## src/rtl/reg_file_pkg.sv

```systemverilog
// Package: reg_file_pkg
// Shared constants and helpers for the reg_file register bank.
// Optional feature macro: ZERO_REG_EN (word 0 hardwired to zero).

package reg_file_pkg;

    // Value every storage bit and read register takes on reset and on clear
    localparam logic RF_RST_VAL = 1'b0;

    // Number of 8-bit byte lanes in a word of the given width
    function automatic int lane_count(input int width);
        return width / 8;
    endfunction

    // Single-lane merge: take the new byte when its enable is set, else keep the old one
    function automatic logic [7:0] byte_merge(
        input logic [7:0] old_byte,
        input logic [7:0] new_byte,
        input logic       en
    );
        return en ? new_byte : old_byte;
    endfunction

endpackage

```

## src/rtl/reg_file_wmerge.sv

```systemverilog
// Module: reg_file_wmerge
// Combinational byte-lane merge of an old word with write data under byte enables.
// The result is both the value stored by a write and the value forwarded on a bypass read.

module reg_file_wmerge
    import reg_file_pkg::*;
#(
    parameter int DATA_W = 16
) (
    input  logic [DATA_W-1:0]             old_word,
    input  logic [DATA_W-1:0]             wdata,
    input  logic [lane_count(DATA_W)-1:0] wbe,
    output logic [DATA_W-1:0]             new_word
);

    localparam int NB = lane_count(DATA_W);

    // One merge cell per byte lane
    for (genvar i = 0; i < NB; i++) begin : g_lane
        assign new_word[8*i +: 8] = byte_merge(old_word[8*i +: 8], wdata[8*i +: 8], wbe[i]);
    end

endmodule

```

## src/rtl/reg_file.sv

```systemverilog
// Module: reg_file
// DEPTH x DATA_W register bank: one byte-enabled write port, two registered read
// ports with write-first bypass, and a one-cycle synchronous bulk clear.
// Optional feature macro: ZERO_REG_EN -- word 0 reads as zero, ignores writes and
// has no storage behind it.

module reg_file
    import reg_file_pkg::*;
#(
    parameter int DATA_W = 16,
    parameter int DEPTH  = 8,
    parameter int ADDR_W = $clog2(DEPTH)
) (
    input  logic                          CLK,
    input  logic                          RST_N,
    input  logic                          CLR,
    input  logic                          WR,
    input  logic [ADDR_W-1:0]             WADDR,
    input  logic [DATA_W-1:0]             WDATA,
    input  logic [lane_count(DATA_W)-1:0] WBE,
    input  logic                          RE_A,
    input  logic [ADDR_W-1:0]             RADDR_A,
    output logic [DATA_W-1:0]             RDATA_A,
    input  logic                          RE_B,
    input  logic [ADDR_W-1:0]             RADDR_B,
    output logic [DATA_W-1:0]             RDATA_B
);

`ifdef ZERO_REG_EN
    localparam int FIRST = 1;
`else
    localparam int FIRST = 0;
`endif

    localparam logic [DATA_W-1:0] ZERO_WORD = {DATA_W{RF_RST_VAL}};

    // Only words that really hold state are declared; a hardwired word 0 is simply absent
    logic [DATA_W-1:0] mem [FIRST:DEPTH-1];

    logic [DATA_W-1:0] wr_old;
    logic [DATA_W-1:0] wr_new;
    logic [DATA_W-1:0] rd_a_word;
    logic [DATA_W-1:0] rd_b_word;
    logic              wr_hit;
    logic              byp_a;
    logic              byp_b;

    // True when the address maps onto a real storage word
    function automatic logic addr_ok(input logic [ADDR_W-1:0] a);
        return (int'(a) >= FIRST) && (int'(a) < DEPTH);
    endfunction

    // A write lands only when not overridden by clear and it targets real storage
    assign wr_hit = WR && !CLR && addr_ok(WADDR);
    assign byp_a  = wr_hit && (RADDR_A == WADDR);
    assign byp_b  = wr_hit && (RADDR_B == WADDR);

    // Fetch the current contents at the write and read addresses; missing words read as zero
    always_comb begin
        wr_old    = ZERO_WORD;
        rd_a_word = ZERO_WORD;
        rd_b_word = ZERO_WORD;
        if (addr_ok(WADDR)) begin
            wr_old = mem[WADDR];
        end
        if (addr_ok(RADDR_A)) begin
            rd_a_word = mem[RADDR_A];
        end
        if (addr_ok(RADDR_B)) begin
            rd_b_word = mem[RADDR_B];
        end
    end

    // The post-write word serves the store and both bypass paths, since a bypass always hits WADDR
    reg_file_wmerge #(
        .DATA_W (DATA_W)
    ) u_wmerge (
        .old_word (wr_old),
        .wdata    (WDATA),
        .wbe      (WBE),
        .new_word (wr_new)
    );

    // Storage update: clear beats write, and a write only touches its enabled bytes
    always_ff @(posedge CLK or negedge RST_N) begin
        if (!RST_N) begin
            for (int i = FIRST; i < DEPTH; i++) begin
                mem[i] <= ZERO_WORD;
            end
        end else if (CLR) begin
            for (int i = FIRST; i < DEPTH; i++) begin
                mem[i] <= ZERO_WORD;
            end
        end else if (wr_hit) begin
            mem[WADDR] <= wr_new;
        end
    end

    // Port A read register: holds when idle, zero under clear, forwards a same-cycle write
    always_ff @(posedge CLK or negedge RST_N) begin
        if (!RST_N) begin
            RDATA_A <= ZERO_WORD;
        end else if (RE_A) begin
            if (CLR) begin
                RDATA_A <= ZERO_WORD;
            end else if (byp_a) begin
                RDATA_A <= wr_new;
            end else begin
                RDATA_A <= rd_a_word;
            end
        end
    end

    // Port B read register: same behaviour as port A, fully independent
    always_ff @(posedge CLK or negedge RST_N) begin
        if (!RST_N) begin
            RDATA_B <= ZERO_WORD;
        end else if (RE_B) begin
            if (CLR) begin
                RDATA_B <= ZERO_WORD;
            end else if (byp_b) begin
                RDATA_B <= wr_new;
            end else begin
                RDATA_B <= rd_b_word;
            end
        end
    end

endmodule

```

## config.mk

```make
export PLATFORM = asap7
export DESIGN_NAME = reg_file
export DESIGN_NICKNAME = d
export VERILOG_FILES = /design/src/rtl/reg_file_pkg.sv /design/src/rtl/reg_file_wmerge.sv /design/src/rtl/reg_file.sv
export SDC_FILE = /design/constraint.sdc
export NUM_CORES = 1
export LEC_CHECK = 0
export BUFFER_PORTS_ARGS = -buffer_cell BUFx2_ASAP7_75t_R
export CORE_MARGIN = 0.5
export CORE_UTILIZATION = 25
export CORNER = TC
export CTS_BUF_LIST = BUFx8_ASAP7_75t_R
export DETAILED_ROUTE_END_ITERATION = 6
export GPL_TIMING_DRIVEN = 0
export MAX_ROUTING_LAYER = M5
export PLACE_DENSITY = 0.49
export SETUP_SLACK_MARGIN = 50.0
export SYNTH_ARGS = -nofsm -noshare
export SYNTH_HDL_FRONTEND = slang
export SYNTH_SLANG_ARGS = --single-unit
```

## constraint.sdc

```tcl
# times in ps, capacitances in fF
create_clock -name CLK -period 250 [get_ports CLK]
set_clock_uncertainty 10 [all_clocks]
set_input_delay 12.5 -clock CLK [delete_from_list [all_inputs] [get_ports CLK]]
set_output_delay 12.5 -clock CLK [all_outputs]
set_load 0.5 [all_outputs]
```

# Word-level counts from Yosys, hierarchy flattened
# Cells that the tools add are included.
[classes]
order_cmp = 4
n_eq_ne = 2
mux = 20
bitwise = 3
reduce_logical = 6
[ops]
columns = ["operator", "n"]
rows = [
  ["128-bit two-way mux", 2],
  ["16-bit two-way mux", 11],
  ["16-bit binary-select mux with 3-bit select", 3],
  ["128-bit bitwise mux", 1],
  ["16-bit demux with 3-bit select", 1],
  ["8-bit two-way mux", 2],
  ["4-bit greater-or-equal comparator, second input constant", 3],
  ["3-bit inverter with 4-bit output", 3],
  ["3-bit == test", 2],
  ["1-bit logical AND", 4],
  ["4-bit by 1-bit < comparator with 1-bit output, second input constant", 1],
  ["2-bit nonzero test", 1],
  ["1-bit zero test", 1],
]
[word_totals]
regBits = 160
inputBits = 33
out_inout_bits = 32
wordCells = 45

# Depth between registers and ports, before layout
# Gate-level depths: netlist of run 1.
[depth]
word_depth = 8
ltp_mapped = 9
depth_no_buf = 6

# Hierarchy
# Synthesis of run 1 repeated with hierarchy kept, for this count alone.
[hier_totals]
hier_cells = 1334
area_unflattened_um2 = 171.723
[by_module_without_submodules]
columns = ["mod", "n_inst", "cells_each", "area_per_inst_um2", "seq_area_each_um2"]
rows = [
  ["reg_file", 1, 1300, 168.574, 60.653],
  ["reg_file_wmerge", 1, 34, 3.149, 0.000],
]

# Worst setup path before layout of run 1
# No wires, ideal clock.
[synth_timing]
path_kind = "register to register"
from = "register mem[78] in the netlist's numbering"
to = "register RDATA_A[14]"
setup_ps = 20.9
arrival_ps = 246.4
required_time_ps = 219.1
path_slack_ps = -27.3
path_stages_with_launch = 8
n_path_buf = 1
period_less_slack_ps = 277.3
path_cell_list = "DFFASRHQNx1 > AND2x2 > AO21x1 > OA211x2 > AO32x1 > BUFx6f > NAND2x1 > AO32x2"
[synth_via]
elab_chain_cells = 6
word_cells_on_any_way = 9
cone_classes = "9 x mux"
[synth_lines]
columns = ["element", "line_no", "source"]
rows = [
  ["start, declared", "reg_file.sv:38", "logic [DATA_W-1:0] mem [FIRST:DEPTH-1];"],
  ["start signal, assigned by index", "reg_file.sv:95", "mem[WADDR] <= wr_new;"],
  ["16-bit binary-select mux with 3-bit select", "reg_file.sv:64", "wr_old = mem[WADDR];"],
  ["16-bit two-way mux (implied by the code) (2 in series)", "reg_file.sv:64", ""],
  ["8-bit two-way mux", "reg_file_pkg.sv:21", "return en ? new_byte : old_byte;"],
  ["16-bit two-way mux (*)", "reg_file.sv:106", "end else if (byp_a) begin"],
  ["16-bit two-way mux (*)", "reg_file.sv:104", "if (CLR) begin"],
  ["end signal, assigned", "reg_file.sv:107", "RDATA_A <= wr_new;"],
  ["end signal, assigned", "reg_file.sv:109", "RDATA_A <= rd_a_word;"],
  ["end, declared", "reg_file.sv:23", "output logic [DATA_W-1:0] RDATA_A,"],
]
# Every way passes the cells marked *; elsewhere a longest branch is shown, timed or not. The select of a mux whose other input is x is not followed.
# A chain may end at the register's enable or synchronous reset.

# Final worst setup path of run 1
[layout_timing]
from = "register mem[74] in the netlist's numbering"
to = "register RDATA_A[10]"
# The elaborated chain is that of the path after synthesis.

==> results of run 1 <==
[power by group through the flow]
stage / Combinational (µW) / Sequential (µW) / Clock, µW
3_3_place_gp: 413 / 508 / 0
4_1_cts: 477 / 492 / 599
5_1_grt: 521 / 493 / 623
3_5_place_dp: 420 / 508 / 0
2_1_floorplan: 314 / 503 / 0
6_report: 503 / 492 / 590
[state kept, by name, summed over array words and instances (netlist names)]
register / cells
RDATA_A: 16
RDATA_B: 16
mem: 128
[layer usage]
metal,track usage (%),up-vias
M2,21.8,7775
M1,-,4698
M7,-,-
M6,-,0
M3,19.4,803
M5,2.09,0
M4,2.30,98
[cells in the mapped netlist (2+ instances only)]
master       number
AND2x2           56
AND3x1            6
AND5x1            2
AO211x2           3
AO21x1           56
AO221x1           2
AO22x1            2
AO32x1           34
AO32x2           10
AOI211x1         30
BUFx12f           4
BUFx2            67
BUFx3            26
BUFx6f           25
DFFASRHQNx1     160
INVx1            95
NAND2x1         113
NOR2x1            6
NOR3x1            2
OA211x2         115
OA21x2           10
OA222x2           2
OA22x2           12
OAI21x1           3
OAI22x1         137
OR2x2            32
OR3x1            26
OR4x1            60
XOR2x2            6
[timing repair]
action | 4_1_cts | 5_1_grt
resized for setup | 24 | 21
pin swaps | 54 | 18
hold buffers | 18 | 1
setup endpoints to repair | 160 | 160
gates cloned | 4 | 0
hold endpoints to repair | 82 | 1
setup buffers | 80 | 30
[metrics by stage]
step           TNS, ps  total power [µW]
3_5_place_dp     -8789               928
2_1_floorplan     -807               817
5_1_grt          -2732              1640
3_3_place_gp    -18922               921
4_1_cts          -1761              1570
6_report         -2294              1580
[logic make-up (layout without fill, tap and decap cells)]
kind of cell	Yosys count	count (layout)	synth area share, %
AND/OR/NAND/NOR	309	309	17.7
other	1	160	0.0273
flip-flops	160	160	37.9
buffers and inverters	221	448	10.3
XOR/XNOR	6	6	0.601
AO/OA/AOI/OAI	417	417	33.5
[cell type report]
cell class	instances	area, µm²	area share [%]
plain buffers	123	12.3	6.16
tie cells	160	7.00	3.51
flip-flops and latches	160	60.7	30.4
clock inverters	14	1.75	0.878
well taps	233	6.79	3.41
inverters	98	4.46	2.24
clock buffers	18	3.15	1.58
multi-input cells	732	83.3	41.8
repair buffers	195	19.9	10.0
[worst max-delay path, delay by kind of cell (launching register included)]
kind	cells	cell delay, ps
AO/OA/AOI/OAI	4	118
AND/OR/NAND/NOR	2	43
flip-flops	1	73
buffers and inverters	1	24
[final timing paths]
path,cells past startpoint,to,slack [ps]
setup / recovery,7,RDATA_A[10],-37
hold / removal,5,mem[98],-1
setup reg to reg,7,RDATA_A[10],-37
hold reg to reg,1,RDATA_A[6],47
max in group asynchronous,5,mem[27],130
min in group asynchronous,5,mem[1],5
==> out/summary.txt, run 1 <==
Share of cells above drive strength 1: 40.5%
Psw: 611 µW
CTS H-tree depth: 4
Seq/Total Area, Yosys: 37.9%
Antenna Nets Post-Route: 0
Post-layout util: 31.5%
Cells after Synth: 1,114
Main synth FF type: DFFASRHQNx1
M3 wire length: 2730 µm
Post-synth cell types: 41
Core box area: 633 µm²
Total wire length: 5480 µm
Non-Filler Instances: 1,733
Fmax: 3490 MHz
Req. time, crit path: 292 ps
Worst R2R Start: mem[74]
Max clock buf depth: 2
Max layer used: M5
Power Internal: 974 µW
WL M4: 463 µm
First-pass DRT Iterations: 4
Max-Slew Margin vs Limit: 24.6%
Minimum clock period: 287 ps
# setup viols final: 148
First-pass GRT wire length: 7730 µm
Fin. max-slew vios: 0
Clock sink total: 160
CP max stage delay: 73 ps
Worst vdd ir: 4170 µV
CTS tree: built
Crit-path max FO: 7
Asr flop ratio synth: 100%
GP Congestion: 0.667
Final hold violations: 2
Cell taking the most area after synthesis: DFFASRHQNx1
Clock root cell: BUFx8
Failing checks: negative hold slack, negative setup slack
Sequential power share: 31.1%
Sw Share: 38.6%
Placed Cells: 1,568
Final period util: 115%
Synth Cell Area: 160 µm²
Max-cap violations: 0
RSZ-0062 raised after global routing: yes
Post-detail-place hpwl: 4300 µm
FILL cells: 3,015
M2 Wirelength: 2150 µm
Routed WL per cell: 3.16 µm
Clock share of power: 37.2%
Row cnt: 93
CTS buffer count: 17
Design Area, Final: 199 µm²
Congestion Overflow GR: 0
# IOs: 65
Port Buf Inserts: 60
Most frequent cells in the layout: DFFASRHQNx1, TIEHIx1, BUFx2
Initial Util: 25.3%
Main area contributors after synthesis: DFFASRHQNx1, OAI22x1, OA211x2
Area delta synth->final: 24.4%
Slowest CP cell: DFFASRHQNx1
Vias in the first global route: 11,600
Clock transition at path regs: 23 ps
Die width: 26.3 µm
Vias per std cell: 7.72
Total number of vias: 13,400
Worst-Margin Slew: 241 ps
Status: finished, violations left
Ant diodes: 0
Tot GR Track Use: 12.2%
Critical Path Source Type: flip-flop
Critical path arrival: 329 ps
Final WS setup: -36.6 ps
Pwr dens: 7950 nW/µm²
Setup crit end kind: flip-flop
Pleak: 0.152 µW
DRC: 0
Nets: 1,520
Hold WS: -1.16 ps
Logic pwr share: 31.7%
Top-area cell type share of the netlist area: 37.9%
#FFs+latches synth: 160
Worst-skew pair later-pin latency: 69 ps
Die area: 692 µm²
Average size of a mapped cell: 0.144 µm²
HP Class: input pin to flip-flop
Initial DRC count: 348
Placement-stage cell area: 179 µm²
CP cell instances: AND2x2 > AO21x1 > OA211x2 > AO32x1 > BUFx6f > NAND2x1 > AO32x2
Pre-CTS WS: -71.6 ps
CP startpoint: mem[74]
Critical path class: flip-flop to flip-flop
Pin count of the biggest net entering global routing: 62
HP Start: WDATA[2]
Synth Warn #: 1
Die height: 26.3 µm
Power figures use the tool's default switching activity.
==> inputs of run 2 (changes only) <==
--- a/config.mk
+++ b/config.mk
@@ -6,14 +6,15 @@
 export NUM_CORES = 1
 export LEC_CHECK = 0
 export BUFFER_PORTS_ARGS = -buffer_cell BUFx2_ASAP7_75t_R
+export CORE_ASPECT_RATIO = 0.7
 export CORE_MARGIN = 0.5
-export CORE_UTILIZATION = 25
+export CORE_UTILIZATION = 57
 export CORNER = TC
 export CTS_BUF_LIST = BUFx8_ASAP7_75t_R
 export DETAILED_ROUTE_END_ITERATION = 6
 export GPL_TIMING_DRIVEN = 0
 export MAX_ROUTING_LAYER = M5
-export PLACE_DENSITY = 0.49
+export PLACE_DENSITY = 0.86
 export SETUP_SLACK_MARGIN = 50.0
 export SYNTH_ARGS = -nofsm -noshare
 export SYNTH_HDL_FRONTEND = slang
==> run 2 against run 1 <==
The run ends with negative setup slack unresolved; sequential power hardly changed; clock-buffer cell count did not move; first-iteration DRC count up 36%; die area decreased by 54%; design area is 1.7% lower; worst hold slack improved by 7.5 ps; maximum frequency rose by 0.38%; non-clock buffer count up 7; clock power is 8.1% lower; largest cell class unchanged; largest power group unchanged; final cell count shrank 7.3%; total power shrank 2.6%.
==> out/summary.txt, run 2 (same netlist as run 1, synthesis figures left out) <==
Status: finished, violations left
Failing checks: negative setup slack
Vias per std cell: 8.80
Initial Util: 58.2%
Setup crit end kind: flip-flop
Post-detail-place hpwl: 3590 µm
Nets: 1,527
DRC: 0
Port Buf Inserts: 60
CP bufs+invs: 1
CP cell instances: OR4x1 > OA211x2 > AO32x1 > BUFx6f > NAND2x1 > AO32x2
Req. time, crit path: 287 ps
Most frequent cells in the layout: DFFASRHQNx1, TIEHIx1, BUFx2
Vias in the first global route: 11,600
Die area: 316 µm²
Worst-Margin Slew: 149 ps
Minimum clock period: 285 ps
Tot GR Track Use: 23.6%
Max-Slew Margin vs Limit: 53.3%
Die height: 15.0 µm
Pwr dens: 7880 nW/µm²
Clock root cell: BUFx8
CTS H-tree depth: 4
Worst path top cell family by delay: compound AO/OA/AOI/OAI gates
Clock sink total: 160
First-pass GRT wire length: 6870 µm
HP Class: input pin to flip-flop
Critical path class: flip-flop to flip-flop
Clock transition at path regs: 18 ps
Initial DRC count: 472
Total wire length: 4860 µm
Largest regs: mem: 128 flops, RDATA_A: 16 flops, RDATA_B: 16 flops
Fmax: 3500 MHz
Final hold violations: 0
Core box area: 275 µm²
CTS tree: built
Row cnt: 51
CTS buffer count: 17
CP max stage delay: 77 ps
Most flop-heavy register: mem
Placed Cells: 1,438
Post-layout util: 71.2%
Critical path arrival: 322 ps
GP Congestion: 0.740
# IOs: 65
Final WS setup: -35.5 ps
Final period util: 114%
Congestion Overflow GR: 0
Share of cells above drive strength 1: 40.7%
Fin. max-slew vios: 0
Critical Path Source Type: flip-flop
Routed WL per cell: 3.02 µm
Worst-skew pair later-pin latency: 66 ps
R2R setup slack: -35 ps
Die width: 21.0 µm
Max-cap violations: 0
RSZ-0062 raised after global routing: yes
Slowest CP cell: DFFASRHQNx1
Pleak: 0.154 µW
Total number of vias: 14,100
Area delta synth->final: 22.3%
Largest register FFs: 128
# setup viols final: 153
First-pass DRT Iterations: 6
Worst vdd ir: 4030 µV
Ant diodes: 0
Non-Filler Instances: 1,607
Max clock buf depth: 2
Antenna Nets Post-Route: 0
Pin count of the biggest net entering global routing: 61
Hold WS: 6.39 ps
Crit-path max FO: 5
==> run 2: cell types whose count changed in the layout (fill, tap and decap cells not counted), sizes merged <==
cell / delta
BUF: +7
CKINVDC: -2
==> run 2: layer usage <==
metal	wire [µm]	share of wire, %	track usage, %
M4	1180	24	12.7
M2	1500	31	43.9
M7	0	0	-
M3	2110	43	31.7
M5	65	1.3	2.26
M6	0	0	-
==> run 2: worst paths after layout <==
path / startpoint / to / cells after the start
min in group asynchronous: RST_N / RDATA_A[12] / 6
hold reg to reg: RDATA_A[6] / RDATA_A[6] / 1
setup reg to reg: mem[42] / RDATA_A[10] / 6
hold / removal: WBE[1] / mem[89] / 4
setup / recovery: mem[42] / RDATA_A[10] / 6
max in group asynchronous: RST_N / mem[3] / 8
==> run 2: where the power goes <==
part	switching (µW)	internal, µW
combinational	275	232
sequential	20.8	473
clock	280	262
total	576	967
==> run 2: worst register-to-register path: cells and delay by family (launching register included) <==
family | cells | stage delay (ps)
AOI/OAI and AO/OA | 3 | 99
buffers and inverters | 1 | 22
DFF | 1 | 77
and+or+nand+nor | 2 | 59
==> run 2: final cells by class <==
| type | count | area (µm²) |
|---|---|---|
| Multi-Input combinational cell | 732 | 83.4 |
| Fill cell | 1216 | 79.2 |
| Sequential cell | 160 | 60.7 |
| Timing Repair Buffer | 202 | 21.2 |
| Buffer | 123 | 12.2 |
| Tie cell | 160 | 7.00 |
| Inverter | 98 | 4.46 |
| Clock buffer | 18 | 3.15 |
| Tap cell | 102 | 2.97 |
| Clock inverter | 12 | 0.889 |
==> run 2: metrics by stage <==
| step | area, µm² | TNS [ps] | setup slack (ps) | total power [µW] |
|---|---|---|---|---|
| 3_5_place_dp | 176 | -6572 | -55.2 | 918 |
| 6_report | 196 | -2906 | -35.5 | 1540 |
| 3_3_place_gp | 175 | -13477 | -62.2 | 908 |
| 2_1_floorplan | 167 | -807 | -25.4 | 817 |
| 5_1_grt | 196 | -3062 | -34.7 | 1580 |
| 4_1_cts | 191 | -1699 | -33.7 | 1500 |
==> run 2: repair_timing <==
action,in CTS,in global routing
gates cloned,1,0
setup buffers,84,32
hold buffers,22,0
endpoints found under the setup margin,160,160
resized for setup,20,31
pin swaps,53,30
hold endpoints to repair,101,0
==> inputs of run 3 (changes only) <==
--- a/config.mk
+++ b/config.mk
@@ -5,13 +5,13 @@
 export SDC_FILE = /design/constraint.sdc
 export NUM_CORES = 1
 export LEC_CHECK = 0
-export BUFFER_PORTS_ARGS = -buffer_cell BUFx2_ASAP7_75t_R
 export CORE_ASPECT_RATIO = 0.7
 export CORE_MARGIN = 0.5
-export CORE_UTILIZATION = 57
+export CORE_UTILIZATION = 59
 export CORNER = TC
 export CTS_BUF_LIST = BUFx8_ASAP7_75t_R
 export DETAILED_ROUTE_END_ITERATION = 6
+export DONT_BUFFER_PORTS = 1
 export GPL_TIMING_DRIVEN = 0
 export MAX_ROUTING_LAYER = M5
 export PLACE_DENSITY = 0.86
==> run 3 against run 2 <==
The flow finishes with violations (negative hold slack, max-slew violations, negative setup slack); utilization increased by 1.2 points; routed wire length increased by 1.3%; largest power group unchanged; critical endpoint is now mem[56]; sequential cell count unchanged; highest routed layer unchanged; sequential power about the same; sequential share of layout area increased by 0.69 points.
==> out/summary.txt, run 3 (same netlist as run 1, synthesis figures left out) <==
Status: finished, violations left
Failing checks: negative hold slack, max-slew violations, negative setup slack
Critical path arrival: 319 ps
Final period util: 114%
First-pass DRT Iterations: 4
Max clock buf depth: 2
Req. time, crit path: 283 ps
Total number of vias: 13,900
Fmax: 3500 MHz
Largest register FFs: 128
Power Internal: 960 µW
CP max stage delay: 79 ps
Final hold violations: 5
Pwr dens: 7990 nW/µm²
Worst vdd ir: 4290 µV
Worst-skew pair later-pin latency: 68 ps
Clock root cell: BUFx8
Final WS setup: -35.9 ps
DRC: 0
RSZ-0062 raised after global routing: yes
Largest regs: mem: 128 flops, RDATA_A: 16 flops, RDATA_B: 16 flops
Max-Slew Margin vs Limit: -38.6%
CP cell instances: OR4x1 > OA211x2 > AO32x1 > BUFx6f > BUFx6f > OAI22x1
FF+latch area: 60.7 µm²
Placed Cells: 1,373
Sequential power share: 32.3%
Setup crit end kind: flip-flop
Nets: 1,478
Total wire length: 4920 µm
Hold WS: -8.52 ps
Post-layout util: 72.4%
Vias in the first global route: 11,100
Die area: 306 µm²
Most frequent cells in the layout: DFFASRHQNx1, TIEHIx1, OAI22x1
Initial DRC count: 597
CP startpoint: mem[72]
Fin. max-slew vios: 66
Sw Share: 37.3%
Area delta synth->final: 19.7%
Pin count of the biggest net entering global routing: 161
Tot GR Track Use: 24.9%
Clock sink total: 160
Crit-path max FO: 8
Antenna Nets Post-Route: 0
Vias per std cell: 8.91
FILL cells: 1,230
Reg2reg end: mem[56]
Critical Path Source Type: flip-flop
Row cnt: 50
GP Congestion: 0.745
# setup viols final: 153
Critical path class: flip-flop to flip-flop
Die width: 20.7 µm
Share of cells above drive strength 1: 39.0%
Logic pwr share: 31.6%
First-pass GRT wire length: 6940 µm
CTS H-tree depth: 4
Die height: 14.8 µm
R2R cell count: 6
# IOs: 65
M3 wire length: 2130 µm
Worst path most repeated cell: BUFx6f
HP Class: input pin to async pin
Max-cap violations: 0
Minimum clock period: 286 ps
Pleak: 0.147 µW
Routed WL per cell: 3.16 µm
Port Buf Inserts: 0
Ant diodes: 0
Worst R2R Start: mem[72]
Area of the multi-input gates: 83.5 µm²
Clock share of power: 36.1%
Clock transition at path regs: 19 ps
Psw: 571 µW
M2 Wirelength: 1500 µm
CTS buffer count: 17
CTS tree: built
R2R setup slack: -36 ps
Congestion Overflow GR: 0
Worst-Margin Slew: 443 ps
Post-detail-place hpwl: 3550 µm
Most flop-heavy register: mem
WL M4: 1220 µm
Non-Filler Instances: 1,555
Core box area: 265 µm²
Initial Util: 60.5%
Slowest CP cell: DFFASRHQNx1
-- run 3: changes by cell type in the layout (fill, tap and decap cells not counted), sizes merged --
| cell | previous run | this run |
|---|---|---|
| BUF | 343 | 295 |
| CKINVDC | 0 | 1 |
| INV | 110 | 107 |
-- run 3: per-layer routing --
layer / vias up / part of all wire (%) / GRT usage [%]
M7: - / 0 / -
M6: 0 / 0 / -
M5: 0 / 1.4 / 2.19
M4: 115 / 25 / 12.7
M3: 1705 / 43 / 33.8
M2: 7423 / 31 / 46.3
M1: 4612 / - / -
-- run 3: power by group through the flow --
stage	logic [µW]	clock network (µW)	registers, µW
final	484	553	495
after floorplan	314	0	503
after CTS	429	551	494
after detailed placement	367	0	508
after global routing	496	572	495
after global placement	363	0	508
-- run 3: critical path, delay by kind of cell, from the launching register on --
kind                   cells  cell delay [ps]
DFF                        1               79
AOI/OAI and AO/OA          3               82
buffers and inverters      2               47
and+or+nand+nor            1               42
-- run 3: how the worst max path moves through the flow --
stage / to / cells past startpoint / slack (ps)
final: mem[56] / 6 / -36
after global routing: mem[56] / 6 / -35
after CTS: RDATA_A[9] / 7 / -37
after detailed placement: RDATA_A[10] / 7 / -44
after global placement: RDATA_A[10] / 7 / -44
after floorplan: RDATA_A[14] / 7 / -25
-- run 3: final cells by class --
type | count | share of cell area [%]
multi-input combinational | 732 | 43.6
sequential | 160 | 31.6
timing repair buffer | 153 | 8.64
buffer | 123 | 6.38
tie | 160 | 3.65
inverter | 98 | 2.33
clock buffer | 19 | 1.73
tap | 100 | 1.52
clock inverter | 10 | 0.517
-- run 3: timing repair --
| item | in CTS | in global routing |
|---|---|---|
| cloned | 2 | 0 |
| endpoints found under the hold margin | 311 | 230 |
| resized for setup | 23 | 27 |
| setup buffers | 78 | 28 |
| hold buffers | 31 | 14 |
| pin swaps | 49 | 26 |
| setup endpoints to repair | 160 | 160 |
-- run 3: through the flow --
step           instance area [µm²]  total power, µW  TNS, ps  setup slack, ps
6_report                       192             1530    -3207            -35.9
5_1_grt                        192             1560    -3354            -34.5
3_5_place_dp                   170              875    -3966            -43.7
2_1_floorplan                  167              817     -807            -25.4
4_1_cts                        186             1470    -2166            -36.9
3_3_place_gp                   170              870    -3790            -44.3
